--- src/rtl/univ_counter_reg.sv ---
// Universal counter register: hold / load / up / down with programmable modulus,
// wrap-or-saturate at range ends, cascadable terminal count and sticky overflow.
module univ_counter_reg #(
    parameter int unsigned WIDTH    = 8,
    parameter int unsigned MODULUS  = 2**WIDTH,
    parameter bit          SATURATE = 1'b0
) (
    input  logic             clk,
    input  logic             rst_n,
    input  logic             cin,
    input  logic [1:0]       mode,
    input  logic [WIDTH-1:0] pin,
    input  logic             ovf_clr,
    output logic [WIDTH-1:0] q,
    output logic             cout,
    output logic [1:0]       mout,
    output logic             ovf
);

    localparam int unsigned XW = WIDTH + 1;
    localparam logic [XW-1:0] MOD_X = XW'(MODULUS);
    localparam logic [XW-1:0] TOP_X = XW'(MODULUS - 1);

    localparam logic [1:0] MODE_HOLD = 2'b00;
    localparam logic [1:0] MODE_LOAD = 2'b01;
    localparam logic [1:0] MODE_UP   = 2'b10;
    localparam logic [1:0] MODE_DOWN = 2'b11;

    logic [WIDTH-1:0] r_q;
    logic             r_ovf;

    logic [XW-1:0]    w_q_x;
    logic [XW-1:0]    w_pin_x;
    logic [XW-1:0]    w_next_x;
    logic             w_at_top;
    logic             w_at_zero;
    logic             w_set_ovf;

    // Next-state is formed one bit wider than the count, then truncated.
    always_comb begin
        w_q_x     = {1'b0, r_q};
        w_pin_x   = {1'b0, pin};
        w_at_top  = (w_q_x == TOP_X);
        w_at_zero = (r_q == '0);
        w_next_x  = w_q_x;
        w_set_ovf = 1'b0;
        case (mode)
            MODE_LOAD: begin
                if (w_pin_x >= MOD_X) begin
                    w_next_x  = TOP_X;
                    w_set_ovf = 1'b1;
                end else begin
                    w_next_x  = w_pin_x;
                end
            end
            MODE_UP: begin
                if (cin) begin
                    if (w_at_top) begin
                        w_set_ovf = 1'b1;
                        w_next_x  = SATURATE ? w_q_x : '0;
                    end else begin
                        w_next_x  = w_q_x + XW'(1);
                    end
                end
            end
            MODE_DOWN: begin
                if (cin) begin
                    if (w_at_zero) begin
                        w_set_ovf = 1'b1;
                        w_next_x  = SATURATE ? w_q_x : TOP_X;
                    end else begin
                        w_next_x  = w_q_x - XW'(1);
                    end
                end
            end
            MODE_HOLD: ;
            default:   ;
        endcase
    end

    // A set event in the same cycle as ovf_clr keeps the flag high.
    always_ff @(posedge clk) begin
        if (!rst_n) begin
            r_q   <= '0;
            r_ovf <= 1'b0;
        end else begin
            r_q   <= w_next_x[WIDTH-1:0];
            r_ovf <= w_set_ovf | (r_ovf & ~ovf_clr);
        end
    end

    assign q    = r_q;
    assign ovf  = r_ovf;
    assign mout = mode;
    assign cout = cin & (((mode == MODE_UP) & w_at_top) | ((mode == MODE_DOWN) & w_at_zero));

endmodule

--- config.mk ---
export PLATFORM = asap7
export DESIGN_NAME = univ_counter_reg
export DESIGN_NICKNAME = d
export VERILOG_FILES = /design/src/rtl/univ_counter_reg.sv
export SDC_FILE = /design/constraint.sdc
export NUM_CORES = 1
export LEC_CHECK = 0
export BUFFER_PORTS_ARGS = -buffer_cell BUFx2_ASAP7_75t_R
export CAP_MARGIN = 20
export CORE_MARGIN = 1.2
export CORE_UTILIZATION = 35
export CORNER = WC
export CTS_CLUSTER_DIAMETER = 15
export DETAILED_ROUTE_END_ITERATION = 8
export PLACE_DENSITY = 0.67
export SLEW_MARGIN = 15
export SYNTH_ARGS = -nofsm -noshare
export SYNTH_HDL_FRONTEND = slang
export SYNTH_SLANG_ARGS = --single-unit
--- constraint.sdc ---
# times in ps, capacitances in fF
create_clock -name clk -period 856 [get_ports clk]
set_input_delay 85.6 -clock clk [delete_from_list [all_inputs] [get_ports clk]]
set_output_delay 85.6 -clock clk [all_outputs]
set_load 5 [all_outputs]
==> impl_metrics.yaml, run 1 <==
outcome:
  outcome: "complete, no violations"
worst_setup_path:
  path_class: "reg -> out"
  crit_path_max_fanout: 10
  start_kind: "register"
  critPathRequiredTime_ps: 770
  worstPathArrival_ps: 458
  end_kind: "output port"
clocking:
  htreeDepth: 1
  cts_root_buf: "BUFx2"
  cts.sinks: 9
  cts_made_buffers: 3
  cts_tree: "done"
  cts.repair.resized: 0
  cts_buffer_depth: 2
  clkSlewWorstSetupHoldPaths_ps: 33
  holdBufCountCts: 0
  cts_setup_buffers: 0
  clk_latency_ps: 60
detailed_routing:
  drtIter0Drc: 43
  route.detailed.drc: 0
  num_vias: 1060
  finalWirelength_um: 288
  via_per_inst: 6.199
  drtAntennaViolNets: 0
  drtPass1Iterations: 2
  avgRoutedWirePerCell_um: 1.684
layout:
  drive_gt1_share_pct: 49.61
  fin_nets: 142
  syn2layout_area_growth_pct: 15.81
  utilization_pct: 43.44
  antennaDiodeCount: 0
job:
  cap_violations: 0
grt:
  track_usage_pct: 4.719
  first_global_vias: 1006
  grt_max_degree: 16
  grt_pass1_wl_um: 461
  grt.overflow.total: 0
logic_synthesis:
  synth-main-ff-cell: "DFFHQNx1"
  synth.area.top_cells: "DFFHQNx1, XNOR2x2, NAND2x1"
  yosysWarnings: 1
  synth-seq-cells: 9
  synth_top_area_share_pct: 18.97
  seq_area_frac_synth_pct: 18.97
  synthesis.instances: 113
  syn_area_um2: 13.84
  synthesis.nets: 127
  async_reset_ff_share_pct: 0
  yosys.area.top_type: "DFFHQNx1"
  synth.distinct_cells: 33
  avgSynthCellArea_um2: 0.1224
sta:
  fmax_mhz: 1838
  finalCritPeriodShare_pct: 63.55
  max_slew_margin_pct: 49.92
  skew_ps: 6.015
  tightest_slew_ps: 160.3
  tns_ps: 0
  rsz0062_at_grt: "false"
  hold_viol: 0
  maxSlewViolCount: 0
  finalSetupViolCount: 0
  period_needed_ps: 544.0
floorplan:
  dieWidth_um: 8.687
  initial_core_util_pct: 37.51
  die_h_um: 8.687
  pin_count: 26
  num_rows: 22
  core_um2: 36.89
  die_area_um2: 75.46
power:
  powerDensity_nw_per_um2: 2359
  p_leak_nw: 161.2
  ir_drop_uv: 586.0
worst_hold_path:
  hold_class: "in -> reg"
placed_design:
  port_buffers: 25
  dp_hpwl_um: 221.2
  gp_congestion: 0.4949
## critical path, cell delays in order, from the launching register on
cell and delay, ps:
DFFHQNx1 129, OR5x1 105, OR5x2 91, AOI21x1 25, BUFx2 47
## cell usage after synthesis, types with 3 or more instances
library cell	count
OA21x2	6
XNOR2x2	6
BUFx6f	3
DFFHQNx1	9
AND2x2	4
BUFx2	10
OAI21x1	3
OA31x2	3
AO32x1	3
INVx1	15
OA211x2	5
OR3x1	4
NAND2x1	9
## where the power goes
part / internal (mW) / switching, mW
logic: 0.00715 / 0.00698
registers: 0.0109 / 0.00218
clock network: 0.00660 / 0.00381
## state kept, by name, summed over array words and instances (netlist names)
| name | flops |
|---|---|
| q | 8 |
| ovf | 1 |
## worst paths after layout
check | startpoint | endpoint | slack [ps] | cells after the start
max | q[1] | cout | 312 | 4
min | rst_n | q[3] | 66 | 2
max reg2reg | q[2] | q[5] | 434 | 4
min reg2reg | ovf | ovf | 113 | 2
## kinds of logic (layout without fill, tap and decap cells)
family                 count (synthesis)  after routing  share of synthesized area, %
XOR/XNOR                               6              6                         6.955
buffers and inverters                 30             44                         14.44
AO/OA/AOI/OAI                         32             32                         32.98
AND/OR/NAND/NOR                       36             36                         26.66
flip-flops                             9              9                         18.97
## layer usage
| metal | vias to the layer above | routed length [um] | global-route usage [%] |
|---|---|---|---|
| M4 | 13 | 26 | 1.180 |
| M2 | 557 | 120 | 10.63 |
| M7 | - | 0 | 0 |
| M6 | 0 | 0 | 0 |
| M3 | 60 | 126 | 8.468 |
| M5 | 0 | 15 | 2.903 |
| M1 | 430 | - | - |
## per-stage QoR
stage	power (mW)	setup WS [ps]	hold WS, ps	area, um2	cells
floorplan	0.02621	427.0	88.89	13.84	113
CTS	0.03788	312.2	67.09	16.02	171
global route	0.03892	299.6	68.08	16.02	171
global placement	0.02748	391.1	112.1	15.60	167
detailed placement	0.02761	386.0	113.0	15.60	167
finish	0.03780	312.0	66.44	16.02	171
## layout by cell type (no fill, tap or decap), types with 3 or more instances in the layout
cell,instances
AND2x2,4
AO32x1,3
BUFx2,28
DFFHQNx1,9
INVx1,15
NAND2x1,9
OA211x2,5
OA21x2,6
OA31x2,3
OAI21x1,3
OR3x1,4
XNOR2x2,6
## area by class of cell
type | instances | area (um2)
flip-flops and latches | 9 | 2.624
well taps | 44 | 1.283
fillers | 194 | 20.86
repair buffers | 25 | 1.823
multi-input cells | 74 | 9.215
inverters | 15 | 0.6561
clock buffers | 4 | 0.4228
No activity file was read; power rests on OpenSTA's default activity.
==> run 2: changes to the inputs <==
Clock period 856 ps to 540 ps, I/O delays scaled along.
==> run 2 against run 1 <==
Effect of this change: sequential cell count is the same; total power grew 46%; setup slack lost 270 ps; non-clock buffer count grew 3; critical path type unchanged; sequential power grew 49%; global-route usage grew 0.23 points; highest routed layer unchanged; largest cell class unchanged; critical path depth is the same; via count grew 4.3%; count of clock-buffer cells in the layout is the same.
==> impl_metrics.yaml, run 2 (synthesis results as in run 1) <==
outcome:
  outcome: "complete, no violations"
floorplan:
  core_um2: 36.89
  dieWidth_um: 8.687
  initial_core_util_pct: 37.51
  pin_count: 26
  num_rows: 22
  die_area_um2: 75.46
  die_h_um: 8.687
placed_design:
  gp_congestion: 0.4961
  port_buffers: 25
  dp_hpwl_um: 237.1
  dp_cells: 170
clocking:
  cts.sinks: 9
  htreeDepth: 1
  clk_latency_ps: 58
  cts_setup_buffers: 0
  cts_buffer_depth: 2
  cts.repair.resized: 0
  cts_made_buffers: 3
  holdBufCountCts: 0
  cts_root_buf: "BUFx2"
  cts_tree: "done"
  clkSlewWorstSetupHoldPaths_ps: 29
sta:
  period_needed_ps: 500.8
  skew_ps: 3.193
  rsz0062_at_grt: "false"
  maxSlewViolCount: 0
  hold_viol: 0
  fmax_mhz: 1997
  tns_ps: 0
  tightest_slew_ps: 124.0
  finalSetupViolCount: 0
  max_slew_margin_pct: 61.26
  hold_ws_ps: 38.49
  finalCritPeriodShare_pct: 92.73
power:
  p_comb_share_pct: 43.9
  powerDensity_nw_per_um2: 3428
  pwr-share-seq_pct: 35.3
  ir_drop_uv: 837.4
  internal-power_uw: 34.80
  p_leak_nw: 161.1
  switching_share_pct: 36.70
  net-switching-power_uw: 20.27
  clkPwrFrac_pct: 20.8
  power_uw: 55.23
worst_setup_path:
  end_kind: "output port"
  crit_path_max_fanout: 10
  crit_chain: "OR5x1 > OR5x2 > AOI21x1 > BUFx2"
  rrSetupSlack_ps: 131
  slowest_delay_ps: 122
  path_buf_inv: 1
  r2r-end: "q[5]"
  r2r-start: "q[3]"
  rr_worst_depth: 4
  worstPathArrival_ps: 447
  path_class: "reg -> out"
  critPathRequiredTime_ps: 486
  start_kind: "register"
  crit_family: "simple AND/OR/NAND/NOR gates"
  critPathSlowestCell: "DFFHQNx1"
worst_hold_path:
  hold_class: "in -> reg"
  min_to: "ovf"
  hold_depth: 3
  min_from: "ovf_clr"
layout:
  utilization_pct: 43.68
  multi_input_area_um2: 9.215
  final_common_cell: "BUFx2"
  antennaDiodeCount: 0
  fin_nets: 145
  seqCellArea_um2: 2.624
  mostFrequentLayoutCells: "BUFx2, INVx1, NAND2x1, DFFHQNx1"
  layoutNonFillerInstCount: 174
  largest_register_ffs: 8
  fill_cells: 195
  syn2layout_area_growth_pct: 16.44
  drive_gt1_share_pct: 50.77
grt:
  first_global_vias: 1017
  grt_max_degree: 16
  grt.overflow.total: 0
  grt_pass1_wl_um: 475
  track_usage_pct: 4.952
detailed_routing:
  finalWirelength_um: 299
  route.detailed.drc: 0
  via_per_inst: 6.356
  avgRoutedWirePerCell_um: 1.718
  drtIter0Drc: 10
  drtPass1Iterations: 4
  drtAntennaViolNets: 0
  num_vias: 1106
job:
  cap_violations: 0
run 2: changes by cell type in the layout (fill, tap and decap cells not counted), sizes merged:
cell	change
BUF	+3
run 2: per-stage QoR:
stage                     setup WS, ps  area, um2
after floorplan                  117.9      13.84
after global placement           111.5      15.82
after detailed placement         108.1      15.82
after CTS                        39.52      16.11
after global routing             24.89      16.11
final                            39.24      16.11
run 2: power by group through the flow:
stage	logic (mW)	registers, mW	clock network (mW)
floorplan	0.0231	0.0184	0
global placement	0.0240	0.0200	0
detailed placement	0.0241	0.0201	0
CTS	0.0242	0.0195	0.0117
global route	0.0253	0.0197	0.0124
finish	0.0242	0.0195	0.0115
run 2: worst max-delay path by stage:
| stage | startpoint | endpoint | slack [ps] | cells past startpoint |
|---|---|---|---|---|
| after floorplan | q[1] | ovf | 118 | 5 |
| after global placement | q[0] | cout | 111 | 4 |
| after detailed placement | q[0] | cout | 108 | 4 |
| after CTS | q[0] | cout | 40 | 4 |
| after global routing | q[0] | cout | 25 | 4 |
| final | q[0] | cout | 39 | 4 |
run 2: worst min-delay path: cells and delay by family:
family,cells,cell delay (ps)
buffers and inverters,1,20
AND/OR/NAND/NOR,1,11
AO/OA/AOI/OAI,1,34
run 2: area by class of cell:
type | instances | share of cell area (%)
clock buffer | 4 | 1.810
inverter | 15 | 4.072
multi-input combinational | 74 | 57.19
sequential | 9 | 16.29
tap | 44 | 7.964
timing repair buffer | 28 | 12.67
run 2: per-layer routing:
| metal | global-route usage, % | vias up | wire, um |
|---|---|---|---|
| M1 | - | 436 | - |
| M2 | 10.76 | 565 | 110 |
| M3 | 9.459 | 91 | 138 |
| M4 | 1.448 | 14 | 35 |
| M5 | 2.513 | 0 | 14 |
| M6 | 0 | 0 | 0 |
| M7 | 0 | - | 0 |
==> run 3: changes to the inputs <==
Settings changed: CORE_UTILIZATION 35 to 54, PLACE_DENSITY 0.67 to 0.91, SETUP_SLACK_MARGIN set to 50.0.
==> run 3 against run 2 <==
Effect of this change: die area is 26% lower; count of clock-buffer cells in the layout stayed put; highest routed layer unchanged; cell count is 3.4% lower; non-clock buffer count is 2 higher; largest cell class unchanged; setup slack better by 26 ps; critical path depth stayed put; maximum frequency is 5.4% higher; worst hold slack worse by 1.5 ps.
==> impl_metrics.yaml, run 3 (synthesis results as in run 1) <==
worst_setup_path:
  rrSetupSlack_ps: 127
  critPathRequiredTime_ps: 486
  r2r-end: "q[5]"
  crit_path_max_fanout: 5
  end_kind: "output port"
  start_kind: "register"
  rr_worst_depth: 5
  r2r-start: "q[1]"
  startpoint: "q[4]"
  path_class: "reg -> out"
  worstPathArrival_ps: 421
  endpoint: "cout"
layout:
  layoutNonFillerInstCount: 168
  antennaDiodeCount: 0
  syn2layout_area_growth_pct: 16.02
  fin_nets: 147
  largest_register_ffs: 8
  drive_gt1_share_pct: 53.03
  final_common_cell: "BUFx2"
  fill_cells: 120
  mostFrequentLayoutCells: "BUFx2, INVx1, NAND2x1"
clocking:
  clkSlewWorstSetupHoldPaths_ps: 29
  holdBufCountCts: 0
  htreeDepth: 1
  cts.sinks: 9
  cts_made_buffers: 3
  cts_tree: "done"
  clk_latency_ps: 58
  cts_buffer_depth: 2
  cts_root_buf: "BUFx2"
sta:
  finalSetupViolCount: 0
  fmax_mhz: 2105
  period_needed_ps: 475.0
  hold_viol: 0
  rsz0062_at_grt: "false"
  max_slew_margin_pct: 61.65
  hold_ws_ps: 37.03
  maxSlewViolCount: 0
  tns_ps: 0
  setup_slack_ps: 65.02
  finalCritPeriodShare_pct: 87.96
  tightest_slew_ps: 122.7
  skew_ps: 2.739
detailed_routing:
  drtPass1Iterations: 2
  wl_m2_um: 95
  finalWirelength_um: 288
  drtAntennaViolNets: 0
  drtIter0Drc: 33
  avgRoutedWirePerCell_um: 1.714
  m3_length_um: 143
  wl_m4_um: 34
  num_vias: 1147
  via_per_inst: 6.827
  route.detailed.drc: 0
floorplan:
  pin_count: 26
  die_h_um: 7.461
  core_um2: 24.14
  num_rows: 18
  die_area_um2: 55.67
  initial_core_util_pct: 57.31
  dieWidth_um: 7.461
power:
  clkPwrFrac_pct: 20.6
  p_leak_nw: 164.5
  pwr-share-seq_pct: 34.1
  ir_drop_uv: 1955
  internal-power_uw: 35.13
  net-switching-power_uw: 20.29
  p_comb_share_pct: 45.3
  switching_share_pct: 36.50
  powerDensity_nw_per_um2: 3463
job:
  cap_violations: 0
placed_design:
  dp_cells: 161
  port_buffers: 25
  dp_hpwl_um: 224.8
  post-place-ws_ps: 106.1
  gp_congestion: 0.4751
grt:
  first_global_vias: 1057
  grt_pass1_wl_um: 471
  grt.overflow.total: 0
  grt_max_degree: 16
  track_usage_pct: 6.389
outcome:
  outcome: "complete, no violations"
worst_hold_path:
  hold_class: "in -> reg"
-- run 3: per-stage QoR --
| stage | util [%] | area (um2) | power [mW] |
|---|---|---|---|
| global placement | 64.25 | 15.51 | 0.04352 |
| floorplan | - | 13.84 | 0.04146 |
| CTS | 66.49 | 16.05 | 0.05559 |
| finish | 66.49 | 16.05 | 0.05558 |
| global route | 66.49 | 16.05 | 0.05743 |
| detailed placement | 64.25 | 15.51 | 0.04393 |
-- run 3: worst min path at each step --
stage                        from    to  slack [ps]  cells past startpoint
after floorplan             rst_n  q[3]          57                      1
final                     ovf_clr   ovf          37                      3
after detailed placement    rst_n  q[3]         103                      2
after global routing        rst_n  q[3]          35                      2
after CTS                   rst_n  q[3]          36                      2
after global placement    ovf_clr   ovf         104                      3
-- run 3: worst max-delay path, stage by stage (launching register included) --
cell and delay, ps:
DFFHQNx1 103, OR5x1 98, OR5x2 91, AOI21x1 23, BUFx2 46
-- run 3: power by group through the flow --
stage	logic [mW]	registers, mW	clock network [mW]
2_1_floorplan	0.0231	0.0184	0
3_3_place_gp	0.0233	0.0202	0
3_5_place_dp	0.0236	0.0204	0
4_1_cts	0.0251	0.0189	0.0115
5_1_grt	0.0262	0.0191	0.0122
6_report	0.0252	0.0190	0.0114
-- run 3: metal layers --
layer  share of wire (%)  track usage [%]  vias up
M7                     0                0        -
M6                     0                0        0
M5                   5.2            3.638        0
M4                    12            2.317       15
M3                    50            12.92       99
M2                    33            12.34      593
M1                     -                -      440
-- run 3: final cells by class --
| type | count | area (um2) | share of cell area (%) |
|---|---|---|---|
| multi-input cells | 74 | 9.215 | 57.40 |
| flip-flops and latches | 9 | 2.654 | 16.53 |
| well taps | 36 | 1.050 | 6.540 |
| repair buffers | 30 | 2.187 | 13.62 |
| clock buffers | 4 | 0.2916 | 1.817 |
| inverters | 15 | 0.6561 | 4.087 |
-- run 3: timing repair --
item,in CTS,in global routing
setup buffers,3,0
gates resized for setup,2,0
endpoints found under the setup margin,1,0
